--- config.mk ---
export PLATFORM = ihp-sg13g2
export DESIGN_NAME = request_arbiter
export DESIGN_NICKNAME = d
export VERILOG_FILES = /design/src/rtl/arbiter_pkg.sv /design/src/rtl/priority_encoder.sv /design/src/rtl/request_arbiter.sv
export SDC_FILE = /design/constraint.sdc
export NUM_CORES = 1
export LEC_CHECK = 0
export BUFFER_PORTS_ARGS = -buffer_cell sg13g2_buf_2
export CAP_MARGIN = 10
export CORE_AREA = 30 30 93 96
export DETAILED_ROUTE_END_ITERATION = 7
export DIE_AREA = 0 0 123 126
export GPL_TIMING_DRIVEN = 0
export PLACE_DENSITY = 0.65
export SLEW_MARGIN = 20
export SYNTH_ARGS = -nofsm -noshare
export SYNTH_HDL_FRONTEND = slang
export SYNTH_SLANG_ARGS = --single-unit
--- constraint.sdc ---
create_clock -name I_clock -period 1.3 [get_ports I_clock]
set_input_delay 0 -clock I_clock [delete_from_list [all_inputs] [get_ports I_clock]]
set_output_delay 0 -clock I_clock [all_outputs]
set_load 0.03 [all_outputs]
--- src/rtl/arbiter_pkg.sv ---
// Shared types for the request arbiter.
// Build option: ARBITER_ROUND_ROBIN_EN selects round-robin instead of fixed priority.
package arbiter_pkg;

  typedef enum logic {ST_IDLE, ST_OFFER} arb_state_t;

endpackage

--- src/rtl/priority_encoder.sv ---
// Combinational lowest-set-bit encoder over 2**P_width inputs, with an any-bit flag.
module priority_encoder #(
  parameter int P_width = 3
) (
  input  logic [2**P_width-1:0] req_i,
  output logic [P_width-1:0]    idx_o,
  output logic                  any_o
);

  always_comb begin
    idx_o = '0;
    any_o = |req_i;
    // Scan downward so the lowest set index is the last one written.
    for (int i = 2**P_width - 1; i >= 0; i--) begin
      if (req_i[i]) idx_o = P_width'(i);
    end
  end

endmodule

--- src/rtl/request_arbiter.sv ---
// Sticky request collector with valid/ready offer of one pending line index.
// Build option: ARBITER_ROUND_ROBIN_EN (round-robin); default is fixed lowest-index priority.
module request_arbiter
  import arbiter_pkg::*;
#(
  parameter  int P_width    = 3,
  localparam int P_up_width = 2**P_width
) (
  input  logic                  I_clock,
  input  logic                  I_reset_n,
  input  logic [P_up_width-1:0] I_request,
  input  logic [P_up_width-1:0] I_mask,
  input  logic                  I_ready,
  output logic                  O_valid,
  output logic [P_width-1:0]    O_index,
  output logic [P_up_width-1:0] O_pending
);

  arb_state_t            state_q;
  logic                  valid_q;
  logic [P_width-1:0]    index_q;
  logic [P_up_width-1:0] pending_q, pending_d;
  logic [P_up_width-1:0] clr, eligible, enc_in;
  logic [P_width-1:0]    enc_idx, sel;
  logic                  any, accept;

  assign accept = valid_q & I_ready;

  always_comb begin
    clr = '0;
    if (accept) clr = P_up_width'(1) << index_q;
  end

  // Set wins over clear: a line re-requested in its accept cycle stays pending.
  assign pending_d = (pending_q & ~clr) | I_request;
  assign eligible  = pending_d & I_mask;

`ifdef ARBITER_ROUND_ROBIN_EN
  logic [P_width-1:0]      ptr_q;
  logic [2*P_up_width-1:0] dbl;

  // Rotate so the pointer position lands on bit 0, encode, then undo the rotation.
  assign dbl    = {eligible, eligible} >> ptr_q;
  assign enc_in = dbl[P_up_width-1:0];
  assign sel    = enc_idx + ptr_q;

  always_ff @(posedge I_clock) begin
    if (!I_reset_n)  ptr_q <= '0;
    else if (accept) ptr_q <= index_q + P_width'(1);
  end
`else
  assign enc_in = eligible;
  assign sel    = enc_idx;
`endif

  priority_encoder #(.P_width(P_width)) u_penc (
    .req_i (enc_in),
    .idx_o (enc_idx),
    .any_o (any)
  );

  always_ff @(posedge I_clock) begin
    if (!I_reset_n) begin
      state_q   <= ST_IDLE;
      valid_q   <= 1'b0;
      index_q   <= '0;
      pending_q <= '0;
    end else begin
      pending_q <= pending_d;
      case (state_q)
        ST_IDLE: begin
          if (any) begin
            index_q <= sel;
            valid_q <= 1'b1;
            state_q <= ST_OFFER;
          end
        end
        ST_OFFER: begin
          // The offer is held until taken, regardless of mask or pending changes.
          if (I_ready) begin
            if (any) begin
              index_q <= sel;
            end else begin
              valid_q <= 1'b0;
              state_q <= ST_IDLE;
            end
          end
        end
        default: begin
          state_q <= ST_IDLE;
          valid_q <= 1'b0;
        end
      endcase
    end
  end

  assign O_valid   = valid_q;
  assign O_index   = index_q;
  assign O_pending = pending_q;

endmodule

--- ihp-sg13g2_excerpts/config.mk ---
# Some lines of ihp-sg13g2/config.mk
# The design's config.mk overrides what is set with ?=.
export DONT_USE_CELLS += \
sg13g2_lgcp_1 \
sg13g2_sighold \
sg13g2_slgcp_1 \
sg13g2_dfrbp_2
export IO_PLACER_V ?= Metal2
export IO_PLACER_H ?= Metal3
export MIN_ROUTING_LAYER    ?= Metal2
export MAX_ROUTING_LAYER    ?= Metal5
--- ihp-sg13g2_excerpts/tech.lef ---
# Some lines of ihp-sg13g2/lef/sg13g2_tech.lef
LAYER Metal1
  TYPE ROUTING ;
  DIRECTION HORIZONTAL ;
  PITCH 0.42 ;
  WIDTH 0.16 ;
END Metal1
LAYER Metal2
  TYPE ROUTING ;
  DIRECTION VERTICAL ;
  PITCH 0.48 ;
  WIDTH 0.20 ;
END Metal2
LAYER Metal3
  TYPE ROUTING ;
  DIRECTION HORIZONTAL ;
  PITCH 0.42 ;
  WIDTH 0.20 ;
END Metal3
LAYER Metal4
  TYPE ROUTING ;
  DIRECTION VERTICAL ;
  PITCH 0.48 ;
  WIDTH 0.20 ;
END Metal4
LAYER Metal5
  TYPE ROUTING ;
  DIRECTION HORIZONTAL ;
  PITCH 0.42 ;
  WIDTH 0.20 ;
END Metal5
# Some lines of ihp-sg13g2/lef/sg13g2_stdcell.lef
SITE CoreSite
  CLASS CORE ;
  SIZE 0.48 BY 3.78 ;
END CoreSite
--- ihp-sg13g2_excerpts/setRC.tcl ---
# Some lines of ihp-sg13g2/setRC.tcl
# Resistance in kohm and capacitance in pF, per um of wire. Final timing uses extracted values instead.
set_layer_rc -layer Metal2 -resistance 2.53519E-03 -capacitance 1.69121E-04
set_layer_rc -layer Metal3 -resistance 1.54329E-03 -capacitance 1.82832E-04
set_layer_rc -layer Metal4 -resistance 6.31424E-04 -capacitance 1.66454E-04
set_layer_rc -layer Metal5 -resistance 6.84051E-04 -capacitance 8.57431E-05
set_wire_rc -signal -resistance 2.07259E-03 -capacitance 1.73072E-04
set_wire_rc -clock -resistance 2.48603E-03 -capacitance 1.44812E-04
--- ihp-sg13g2_excerpts/cells.lib ---
/* Excerpt of the cell library that the flow read, with its values unchanged. Cells: for some kinds
   of gate, the type with the most instances after synthesis (run 1). It also covers part of the
   worst setup path after synthesis (run 1). Delay tables are given for some arcs of that path. Of
   an arc's conditions, only those that set its delay on the path are kept. Other cells, attributes
   and tables are omitted. */
/* ihp-sg13g2/lib/sg13g2_stdcell_typ_1p20V_25C.lib */
library (sg13g2_stdcell_typ_1p20V_25C) {
  delay_model : table_lookup;
  capacitive_load_unit (1,pf);
  leakage_power_unit : "1pW";
  time_unit : "1ns";
  voltage_unit : "1V";
  nom_temperature : 25;
  nom_voltage : 1.2;
  operating_conditions (sg13g2_stdcell_typ_1p20V_25C) {
    process : 1;
    temperature : 25;
    voltage : 1.2;
  }
  lu_table_template (TIMING_DELAY_7x7ds1) {
    variable_1 : input_net_transition;
    variable_2 : total_output_net_capacitance;
  }
  cell (sg13g2_a21o_1) {
    area : 12.7008;
    pin (X) {
      direction : "output";
      function : "((A1*A2)+B1)";
      timing () {
        related_pin : "A1";
        timing_sense : positive_unate;
        timing_type : combinational;
        when : "!B1";
        cell_fall (TIMING_DELAY_7x7ds1) {
          index_1 ("0.0186, 0.0966, 0.174, 0.3294, 0.6408, 1.263, 2.5074");
          index_2 ("0.001, 0.0234, 0.039, 0.0648, 0.108, 0.18, 0.3");
          values ( \
            "0.0920313, 0.15567, 0.191379, 0.249237, 0.345431, 0.50541, 0.771917", \
            "0.121914, 0.18623, 0.222115, 0.27992, 0.376049, 0.536137, 0.802504", \
            "0.142003, 0.208081, 0.244239, 0.302252, 0.39852, 0.558587, 0.824769", \
            "0.171254, 0.24099, 0.277612, 0.336056, 0.432499, 0.592608, 0.85904", \
            "0.209216, 0.28636, 0.324124, 0.382978, 0.479533, 0.63979, 0.906487", \
            "0.254496, 0.345753, 0.386177, 0.447115, 0.543385, 0.703412, 0.970003", \
            "0.310362, 0.422948, 0.468375, 0.53322, 0.633791, 0.795325, 1.06228" \
          );
        }
      }
    }
    pin (A1) {
      direction : "input";
      capacitance : 0.00271758;
    }
    pin (A2) {
      direction : "input";
      capacitance : 0.00280734;
    }
    pin (B1) {
      direction : "input";
      capacitance : 0.00263163;
    }
  }
  cell (sg13g2_a21oi_1) {
    area : 9.072;
    cell_leakage_power : 114.477;
    pin (Y) {
      direction : "output";
      function : "!((A1*A2)+B1)";
    }
    pin (A1) {
      direction : "input";
      capacitance : 0.00301392;
    }
    pin (A2) {
      direction : "input";
      capacitance : 0.00304949;
    }
    pin (B1) {
      direction : "input";
      capacitance : 0.00287829;
    }
  }
  cell (sg13g2_buf_4) {
    area : 14.5152;
    pin (X) {
      direction : "output";
      function : "A";
      timing () {
        related_pin : "A";
        timing_sense : positive_unate;
        timing_type : combinational;
        cell_fall (TIMING_DELAY_7x7ds1) {
          index_1 ("0.0186, 0.0966, 0.174, 0.3294, 0.6408, 1.263, 2.5074");
          index_2 ("0.001, 0.0936, 0.156, 0.2592, 0.432, 0.72, 1.2");
          values ( \
            "0.0624446, 0.126646, 0.162059, 0.219971, 0.3164, 0.47678, 0.744084", \
            "0.0998451, 0.165055, 0.200625, 0.258456, 0.354944, 0.515315, 0.782426", \
            "0.124525, 0.191821, 0.227359, 0.285247, 0.381483, 0.541902, 0.809068", \
            "0.159644, 0.231784, 0.267445, 0.325087, 0.421314, 0.581694, 0.848629", \
            "0.206049, 0.287523, 0.324136, 0.381138, 0.476863, 0.636349, 0.903047", \
            "0.260422, 0.356317, 0.393672, 0.451581, 0.546171, 0.704788, 0.970741", \
            "0.316414, 0.433542, 0.476436, 0.536923, 0.632485, 0.792146, 1.05667" \
          );
        }
      }
    }
    pin (A) {
      direction : "input";
      capacitance : 0.00370215;
    }
  }
  cell (sg13g2_dfrbpq_1) {
    area : 48.9888;
    cell_leakage_power : 510.516;
    pin (Q) {
      direction : "output";
      function : "IQ";
    }
    pin (CLK) {
      direction : "input";
      capacitance : 0.00276968;
    }
    pin (D) {
      direction : "input";
      capacitance : 0.00141962;
    }
    pin (RESET_B) {
      direction : "input";
      capacitance : 0.00508666;
    }
    ff (IQ,IQN) {
      clear : "RESET_B'";
      clocked_on : "CLK";
      next_state : "D";
    }
  }
  cell (sg13g2_inv_1) {
    area : 5.4432;
    cell_leakage_power : 63.0032;
    pin (Y) {
      direction : "output";
      function : "!(A)";
    }
    pin (A) {
      direction : "input";
      capacitance : 0.00286745;
    }
  }
  cell (sg13g2_nand4_1) {
    area : 10.8864;
    pin (Y) {
      direction : "output";
      function : "!(A*B*C*D)";
      timing () {
        related_pin : "D";
        timing_sense : negative_unate;
        timing_type : combinational;
        cell_fall (TIMING_DELAY_7x7ds1) {
          index_1 ("0.0186, 0.0966, 0.174, 0.3294, 0.6408, 1.263, 2.5074");
          index_2 ("0.001, 0.0234, 0.039, 0.0648, 0.108, 0.18, 0.3");
          values ( \
            "0.0829563, 0.26089, 0.383439, 0.585524, 0.924268, 1.4886, 2.429", \
            "0.108794, 0.289985, 0.412895, 0.615797, 0.954387, 1.51909, 2.45905", \
            "0.1265, 0.313436, 0.436884, 0.639755, 0.978807, 1.54337, 2.48389", \
            "0.15249, 0.354015, 0.480567, 0.684932, 1.02435, 1.58912, 2.53059", \
            "0.187634, 0.422377, 0.557601, 0.77073, 1.11463, 1.68012, 2.62139", \
            "0.228723, 0.531543, 0.685669, 0.918641, 1.28188, 1.86062, 2.80524", \
            "0.284925, 0.693449, 0.885356, 1.15815, 1.56272, 2.18255, 3.1595" \
          );
        }
      }
    }
    pin (A) {
      direction : "input";
      capacitance : 0.00287103;
    }
    pin (B) {
      direction : "input";
      capacitance : 0.00301034;
    }
    pin (C) {
      direction : "input";
      capacitance : 0.00302907;
    }
    pin (D) {
      direction : "input";
      capacitance : 0.00299934;
    }
  }
  cell (sg13g2_o21ai_1) {
    area : 9.072;
    cell_leakage_power : 126.64;
    pin (Y) {
      direction : "output";
      function : "!((A1+A2)*B1)";
    }
    pin (A1) {
      direction : "input";
      capacitance : 0.00337155;
    }
    pin (A2) {
      direction : "input";
      capacitance : 0.0033406;
    }
    pin (B1) {
      direction : "input";
      capacitance : 0.00320963;
    }
  }
}
## Word-level counts from Yosys, hierarchy flattened

Index checks and enable logic that the tools add are counted.

| cells by class | value |
|---|---|
| equality and inequality tests | 3 |
| shifts and indexed selects | 1 |
| muxes and demuxes | 19 |
| bitwise gates (word level) | 6 |
| reductions and logical operators | 2 |

Operators with widths:

| operator | count |
|---|---|
| $mux 3 | 10 |
| $and 8x8->8 | 2 |
| $mux 8 | 1 |
| $not 8->8 | 1 |
| $or 8x8->8 | 1 |
| $reduce_or 8->1 | 1 |
| $shl 1x3->8 const A | 1 |
| $ne 2x2->1 const B | 3 |
| $pmux 3 s2 | 1 |
| $mux 1 | 5 |
| $pmux 1 s2 | 2 |
| $reduce_and 3->1 | 1 |
| $and 1x1->1 | 1 |
| $not 1->1 | 1 |

| word-level totals | value |
|---|---|
| register bits after elaboration | 13 |
| bits of input ports | 19 |
| output and inout port bits | 12 |

## Logic depth before layout (Yosys ltp)

Gate-level depths: netlist (run 1).

| depth | value |
|---|---|
| depth in word-level cells | 17 |
| gate-level depth with buffers | 7 |
| depth with buffers taken out | 6 |

## Cells and area by module

A second synthesis (run 1) with hierarchy kept.

| second synthesis, totals | value |
|---|---|
| cells, all modules | 95 |
| area, all modules | 1373.5 µm² |

By module, submodules not included:

| module | instances | cells an instance | area an instance (µm²) |
|---|---|---|---|
| request_arbiter | 1 | 79 | 1219.3 |
| priority_encoder | 1 | 16 | 154.2 |

## Least setup slack after synthesis (run 1)

OpenSTA, ideal clock, no wires.

| timing | value |
|---|---|
| path type | reg2reg |
| from | register valid_q, in the netlist O_valid |
| to | register index_q[0], in the netlist O_index[0] |
| arrival | 1.194 ns |
| slack | -0.022 ns |
| cell stages (with the launch flop) | 8 |
| buffers on the path | 1 |
| period minus slack after synthesis | 1.322 ns |
| path through | dfrbpq_1 -> nand3b_1 -> buf_4 -> or3_1 -> a22oi_1 -> nand4_1 -> a21o_1 -> o21ai_1 |

| between the ends | value |
|---|---|
| word-level cells in the longest chain between the ends | 17 |

RTL lines:

| item | line | text |
|---|---|---|
| start, declared | request_arbiter.sv:20 | `logic valid_q;` |
| start signal, assigned | request_arbiter.sv:65 | `valid_q <= 1'b0;` |
| start signal, assigned | request_arbiter.sv:74 | `valid_q <= 1'b1;` |
| start signal, assigned | request_arbiter.sv:84 | `valid_q <= 1'b0;` |
| $and 1x1->1 (*) | request_arbiter.sv:27 | `assign accept = valid_q & I_ready;` |
| $mux 8 (*) | request_arbiter.sv:31 | `if (accept) clr = P_up_width'(1) << index_q;` |
| $not 8->8 (*) | request_arbiter.sv:35 | `assign pending_d = (pending_q & ~clr) \| I_request;` |
| $and 8x8->8 (*) | request_arbiter.sv:35 |  |
| $or 8x8->8 (*) | request_arbiter.sv:35 |  |
| $and 8x8->8 (*) | request_arbiter.sv:36 | `assign eligible = pending_d & I_mask;` |
| $mux 3 (8 in a row) | priority_encoder.sv:15 | `if (req_i[i]) idx_o = P_width'(i);` |
| $mux 3 (*) | request_arbiter.sv:72, request_arbiter.sv:81 |  |
| $mux 3 | request_arbiter.sv:80 | `if (I_ready) begin` |
| $pmux 3 s2 (*) | request_arbiter.sv:70 | `case (state_q)` |
| end signal, assigned | request_arbiter.sv:73 | `index_q <= sel;` |
| end signal, assigned | request_arbiter.sv:82 | `index_q <= sel;` |
| end, declared | request_arbiter.sv:21 | `logic [P_width-1:0] index_q;` |

Every way passes the cells marked *; elsewhere a longest branch is shown, timed or not. The select of a mux whose other input is x is not followed.
A chain may end at the register's enable or synchronous reset.

## Worst setup path in the final report (run 1)

| timing | value |
|---|---|
| from | register index_q[1], in the netlist O_index[1] |
| to | register index_q[0], in the netlist O_index[0] |

| between the ends | value |
|---|---|
| word-level cells in the longest chain between the ends | 17 |

RTL lines:

| item | line |
|---|---|
| $shl 1x3->8 (*) | request_arbiter.sv:31 |
| $mux 8 (*) | request_arbiter.sv:31 |
| $not 8->8 (*) | request_arbiter.sv:35 |
| $and 8x8->8 (*) | request_arbiter.sv:35 |
| $or 8x8->8 (*) | request_arbiter.sv:35 |
| $and 8x8->8 (*) | request_arbiter.sv:36 |
| $mux 3 (8 in a row) | priority_encoder.sv:15 |
| $mux 3 (*) | request_arbiter.sv:72, request_arbiter.sv:81 |
| $mux 3 | request_arbiter.sv:80 |
| $pmux 3 s2 (*) | request_arbiter.sv:70 |

Marked as above.

## Cells and area after synthesis (run 1), for the excerpt's cell types

Cells by type:

| cell type | count | area (µm²) |
|---|---|---|
| o21ai_1 | 18 | 163.3 |
| inv_1 | 16 | 87.1 |
| a21oi_1 | 15 | 136.1 |
| dfrbpq_1 | 13 | 636.9 |
| nand4_1 | 3 | 32.7 |
| a21o_1 | 2 | 25.4 |
| buf_4 | 1 | 14.5 |
| types not in the excerpt (14) | 37 | 366.4 |
| all cells | 105 | 1462.3 |

## Slew, load and delay along the worst setup path after synthesis (run 1)

OpenSTA, ideal clock, no wires.

| start of the path | value |
|---|---|
| path type | reg2reg |
| launch clock arrival | 0.0000 ns |

Arc by arc:

| cell type | timing arc | edge in and out | input transition (ns) | load (pF) | cell delay (ns) | arrival at the output (ns) |
|---|---|---|---|---|---|---|
| dfrbpq_1 | CLK -> Q | rise -> rise | 0.0000 | 0.0417 | 0.2633 | 0.2633 |
| nand3b_1 | B -> Y | rise -> fall | 0.1764 | 0.0036 | 0.1165 | 0.3798 |
| buf_4 | A -> X | fall -> fall | 0.0749 | 0.0231 | 0.1049 | 0.4847 |
| or3_1 | B -> X | fall -> fall | 0.0341 | 0.0057 | 0.1496 | 0.6343 |
| a22oi_1 | B1 -> Y | fall -> rise | 0.0426 | 0.0092 | 0.1155 | 0.7498 |
| nand4_1 | D -> Y | rise -> fall | 0.1184 | 0.0180 | 0.2528 | 1.0026 |
| a21o_1 | A1 -> X | fall -> fall | 0.2330 | 0.0031 | 0.1595 | 1.1621 |
| o21ai_1 | B1 -> Y | fall -> rise | 0.0313 | 0.0014 | 0.0316 | 1.1936 |

| at the end point | value |
|---|---|
| arrival | 1.1936 ns |
| data required time | 1.1712 ns |
| slack | -0.0225 ns |

==> impl_metrics.py, run 1 <==
metrics = {
    "final_layout": {
        "drive_gt1_frac": 0.2647,
        "area_growth_pct": 41.94,
        "antenna_cells": 0,
        "layout_common_cells": "33 x buf_2, 18 x o21ai_1, 17 x inv_1",
        "layout.nets": 190,
        "layout_commonest_cell": "buf_2",
    },
    "drt": {
        "antenna_left": 0,
        "wire_per_inst_um": 23.09,
        "wl_metal4_um": 215,
        "route.detailed.drc": 0,
        "vias": 951,
        "wl_metal2_um": 2280,
        "routed_wirelength_um": 3926,
        "drt-pass1-iter-count": 4,
        "first_iter_violations": 50,
        "viasPerCell": 5.594,
        "wl_metal3_um": 1430,
    },
    "global_routing": {
        "grt-ovfl-total": 0,
        "metal2_usage": 0.09830,
        "grtUsagemetal4": 0,
        "grt_use_metal3": 0.04480,
        "grt_max_degree": 9,
        "top_usage_layer": "Metal2",
        "grt_pass1_wl_um": 5774,
        "antenna_found_initial": 0,
        "track_usage": 0.03402,
        "grt_pass1_vias": 912,
    },
    "power": {
        "seqPwrFrac": 0.645,
        "p_switching_mw": 0.2126,
        "finalPower_mw": 0.9107,
        "power_density_nw_per_um2": 438.8,
        "pwr-share-clk": 0.153,
        "swShare": 0.2334,
        "leakage_nw": 129.2,
        "power_frac_comb": 0.202,
        "internal_power_mw": 0.6980,
        "vdd_drop_max_v": 0.002701,
    },
    "cts": {
        "cts_buffer_depth": 2,
        "cts_buffers": 3,
        "clk_latency_ps": 180,
        "cts_tree": "done",
        "root_buffer": "buf_2",
        "clk_pin_slew_worst_paths_ps": 90,
        "htree_levels": 1,
        "cts_sinks": 13,
    },
    "synthesis": {
        "synth.cell_area_um2": 1462,
        "synth_cell_types": 21,
        "yosysWarningCount": 1,
        "ys_ff_latch": 13,
        "postSynthCellCount": 105,
        "syn_avg_cell_area_um2": 13.93,
        "ys_top_cells_by_area": "dfrbpq_1 44%, o21ai_1 11%, a21oi_1 9.3%",
        "synth_ff_type": "dfrbpq_1",
        "yosysTopAreaCellShare": 0.4355,
        "yosys.area.top_type": "dfrbpq_1",
        "yosysSeqAreaShare": 0.4355,
    },
    "timing": {
        "clock_skew_ps": 11.96,
        "hold_viol": 0,
        "slew_viol_final": 0,
        "holdWs_ps": 16.62,
        "rsz0062_at_grt": "true",
        "setup_viol": 0,
        "finalSetupTns_ps": 0,
        "maxSlewHeadroom": 0.9000,
        "period_share": 0.9815,
        "period_minus_slack_ps": 1276,
        "worstMarginPinSlew_ps": 250.7,
        "clock.fmax_mhz": 783.7,
        "finalWorstSetupSlack_ps": 24.01,
        "fanout_violations": 0,
    },
    "placed_design": {
        "pre_cts_ws_ps": -99.34,
        "place_congestion": 0.5041,
        "io_buffers": 30,
        "hpwlAfterDp_um": 3018,
    },
    "die": {
        "start_util": 0.3647,
        "io-pin-count": 31,
        "n_tap_cell": 0,
        "die_height_um": 126,
        "dieArea_um2": 15500,
        "rows": 17,
        "core_area_um2": 4010,
        "chipWidth_um": 123,
    },
    "run": {
        "drv_cap": 0,
    },
    "setup_path": {
        "worst-path-max-fanout": 7,
        "crit_arrival_ps": 1320,
        "cp_slowest_cell": "dfrbpq_2",
        "required_ps": 1350,
        "cp-start-kind": "flip-flop",
        "path_cells": "nand3b_1 -> buf_4 -> or3_2 -> a22oi_1 -> nand4_1 -> buf_4 -> a21o_1 -> o21ai_1",
        "criticalPathCategory": "reg2reg",
        "cpPeakStageDelay_ps": 220,
        "path_common_cell": "buf_4",
        "endpoint_kind": "flip-flop",
    },
    "run_status": {
        "status": "completed",
    },
    "hold_path": {
        "min_path_type": "in2reg",
    },
}
## worst paths after layout
kind                           start                       to  slack [ps]  cells past startpoint
max          O_index[1]$_SDFFE_PN0P_  O_index[0]$_SDFFE_PN0P_          20                      8
min                     I_request[6]  O_pending[6]$_SDFF_PN0_          20                      3
max reg2reg  O_index[1]$_SDFFE_PN0P_  O_index[0]$_SDFFE_PN0P_          20                      8
min reg2reg  O_index[1]$_SDFFE_PN0P_  O_index[1]$_SDFFE_PN0P_         320                      2
## layer usage
| layer | part of all wire | up-vias |
|---|---|---|
| Metal1 | - | 494 |
| Metal2 | 0.58 | 422 |
| Metal3 | 0.36 | 35 |
| Metal4 | 0.055 | 0 |
| Metal5 | 0 | - |
## worst max-delay path, delay by kind of cell, from the launching register on
family	cells	cell delay, ps
flip-flops	1	220
buffers and inverters	2	230
AO/OA/AOI/OAI	3	290
AND/OR/NAND/NOR	3	420
## what timing repair did
item	CTS	global route
resized for setup	0	5
hold endpoints to repair	6	0
endpoints found under the setup margin	4	4
hold buffers	6	0
pin swaps	1	3
setup buffers	1	11
gates cloned	0	0
## Yosys cell counts (all sizes together), types with 2 or more instances
library cell,n
a22oi,3
a21o,2
nand2,4
nand3b,3
nand4,3
or3,4
inv,16
o21ai,18
nand2b,5
nor3,5
a21oi,15
a221oi,2
dfrbpq,13
nor2,6
## through the flow
stage	instance area, um2	std cells	util
floorplan	1553	117	-
global placement	1825	147	0.4552
detailed placement	1833	148	0.4570
CTS	1978	159	0.4932
global route	2076	170	0.5176
finish	2076	170	0.5176
## cell type report
| type | instances | area, um2 |
|---|---|---|
| clock inverters | 1 | 5.443 |
| tie cells | 13 | 94.35 |
| flip-flops and latches | 13 | 644.1 |
| clock buffers | 3 | 27.22 |
| fillers | 244 | 1934 |
| inverters | 16 | 87.09 |
| multi-input cells | 74 | 731.2 |
| plain buffers | 1 | 14.52 |
| repair buffers | 49 | 471.7 |
## cells by family (layout without fill, tap and decap cells)
group / Yosys count / after routing / share of synthesized area
other cells: 1 / 13 / 0.004963
flops: 13 / 13 / 0.4355
simple gates: 34 / 34 / 0.2258
compound gates: 40 / 40 / 0.2642
buf+inv: 17 / 70 / 0.06948
## sequential cells by signal, indices dropped and copies added (netlist names)
name	cells
O_valid	1
O_pending	8
state_q	1
O_index	3
## power groups by stage
stage	Sequential (mW)	Clock (mW)	Combinational, mW
3_5_place_dp	0.597	0	0.158
4_1_cts	0.585	0.145	0.171
3_3_place_gp	0.596	0	0.156
2_1_floorplan	0.617	0	0.0701
6_report	0.587	0.139	0.184
5_1_grt	0.588	0.163	0.202
(Power assumes the default switching activity.)
==> inputs of run 2 (changes only) <==
--- a/config.mk
+++ b/config.mk
@@ -10,7 +10,6 @@
 export CORE_AREA = 30 30 93 96
 export DETAILED_ROUTE_END_ITERATION = 7
 export DIE_AREA = 0 0 123 126
-export GPL_TIMING_DRIVEN = 0
 export PLACE_DENSITY = 0.65
 export SLEW_MARGIN = 20
 export SYNTH_ARGS = -nofsm -noshare
==> run 2 against run 1 <==
Against the previous run:
- the flow now finishes with violations (setup timing)
- first-iteration DRC count rose by 78%
- worst setup slack lost 65 ps
- maximum frequency is 4.9% lower
- sequential power barely moved
- core utilization fell by 1.2 points
- routed wire length is 0.20% lower
- count of clock-buffer cells in the layout did not move
- critical path depth did not move
- critical path type unchanged
- critical endpoint unchanged
- largest cell class unchanged
==> impl_metrics.py, run 2 (synthesis gave the netlist of run 1 again) <==
metrics = {
    "global_routing": {
        "antenna_found_initial": 0,
        "grt_max_degree": 9,
        "track_usage": 0.03434,
        "grt_pass1_wl_um": 5925,
        "grt-ovfl-total": 0,
        "grt_pass1_vias": 953,
    },
    "die": {
        "core_area_um2": 4010,
        "n_tap_cell": 0,
        "dieArea_um2": 15500,
        "chipWidth_um": 123,
        "io-pin-count": 31,
        "die_height_um": 126,
        "rows": 17,
        "start_util": 0.3647,
    },
    "run": {
        "drv_cap": 0,
    },
    "drt": {
        "vias": 955,
        "routed_wirelength_um": 3918,
        "route.detailed.drc": 0,
        "viasPerCell": 5.552,
        "antenna_left": 0,
        "wire_per_inst_um": 22.78,
        "first_iter_violations": 89,
        "drt-pass1-iter-count": 4,
    },
    "timing": {
        "worstMarginPinSlew_ps": 158.2,
        "fanout_violations": 0,
        "period_minus_slack_ps": 1341,
        "finalWorstSetupSlack_ps": -41.28,
        "hold_viol": 0,
        "rsz0062_at_grt": "true",
        "finalSetupTns_ps": -59.97,
        "clock_skew_ps": 2.926,
        "period_share": 1.032,
        "clock.fmax_mhz": 745.6,
        "holdWs_ps": 6.147,
        "slew_viol_final": 0,
        "maxSlewHeadroom": 0.9369,
        "setup_viol": 3,
    },
    "placed_design": {
        "pre_cts_ws_ps": -17.35,
        "io_buffers": 30,
        "dp_cells": 155,
        "placed_area_um2": 1878,
        "hpwlAfterDp_um": 3117,
        "place_congestion": 0.5031,
    },
    "setup_path": {
        "path_cells": "nand3b_1 -> buf_1 -> or3_2 -> a22oi_1 -> nand4_1 -> buf_2 -> a21o_1 -> o21ai_1",
        "criticalPathCategory": "reg2reg",
        "worst-path-max-fanout": 6,
        "cp_slowest_cell": "dfrbpq_2",
        "endpoint_kind": "flip-flop",
        "crit_arrival_ps": 1390,
        "cpPeakStageDelay_ps": 220,
        "r2r_slack_ps": -40,
        "cp-start-kind": "flip-flop",
        "required_ps": 1350,
    },
    "cts": {
        "cts_tree": "done",
        "root_buffer": "buf_2",
        "clk_latency_ps": 170,
        "cts_buffer_depth": 2,
        "htree_levels": 1,
        "clk_pin_slew_worst_paths_ps": 80,
        "cts_sinks": 13,
        "cts_buffers": 3,
    },
    "final_layout": {
        "layout.nets": 192,
        "antenna_cells": 0,
        "multi_input_area_um2": 716.7,
        "fillers": 258,
        "final_core_util": 0.5054,
        "layout_commonest_cell": "buf_2",
        "regArea_um2": 642.3,
        "largest_reg_flops": 8,
        "drive_gt1_frac": 0.2384,
        "final_cells": 172,
        "area_growth_pct": 38.59,
        "stdcell_area_um2": 2027,
        "layout_common_cells": "35 x buf_2, 18 x o21ai_1, 18 x buf_1",
    },
    "hold_path": {
        "min_path_type": "in2reg",
    },
    "power": {
        "pwr-share-clk": 0.148,
        "vdd_drop_max_v": 0.004850,
        "leakage_nw": 129.2,
        "power_density_nw_per_um2": 443.6,
        "p_switching_mw": 0.2065,
        "swShare": 0.2297,
        "seqPwrFrac": 0.650,
        "finalPower_mw": 0.8990,
        "internal_power_mw": 0.6923,
        "power_frac_comb": 0.201,
    },
    "run_status": {
        "status": "finished with violations",
        "violations": "setup timing",
    },
}
run 2: worst paths after layout:
check | from | endpoint | cells after the start
max | O_valid$_SDFFE_PN0P_ | O_index[0]$_SDFFE_PN0P_ | 8
min | I_request[2] | O_pending[2]$_SDFF_PN0_ | 3
max reg2reg | O_valid$_SDFFE_PN0P_ | O_index[0]$_SDFFE_PN0P_ | 8
min reg2reg | O_pending[5]$_SDFF_PN0_ | O_pending[5]$_SDFF_PN0_ | 2
run 2: final cells by class:
type / count / area share
clock inverters: 1 / 0.002686
multi-input cells: 74 / 0.3536
tie cells: 13 / 0.04655
repair buffers: 52 / 0.2238
clock buffers: 3 / 0.01343
flip-flops and latches: 13 / 0.3169
inverters: 16 / 0.04297
run 2: power by group through the flow:
stage               Clock (mW)  Sequential, mW  Combinational (mW)
finish                   0.133           0.585               0.181
CTS                      0.138           0.583               0.178
global placement             0           0.595               0.163
floorplan                    0           0.617              0.0701
global route             0.149           0.586               0.200
detailed placement           0           0.595               0.163
run 2: what timing repair did:
action                                 4_1_cts  5_1_grt
gates cloned                                 0        0
setup endpoints to repair                    4        5
pin swaps                                    3        6
endpoints found under the hold margin        2        0
hold buffers                                 2        0
setup buffers                                8        3
gates resized for setup                      2        0
run 2: per-layer routing:
layer   part of all wire  global-route usage  routed length (um)
Metal4             0.040                   0                 157
Metal5                 0                   0                   0
Metal3              0.38             0.04502                1473
Metal2              0.58             0.09949                2287
run 2: critical path, delay by kind of cell (launching register included):
family,cells,cell delay [ps]
flops,1,220
buf+inv,2,260
simple gates,3,470
compound gates,3,280
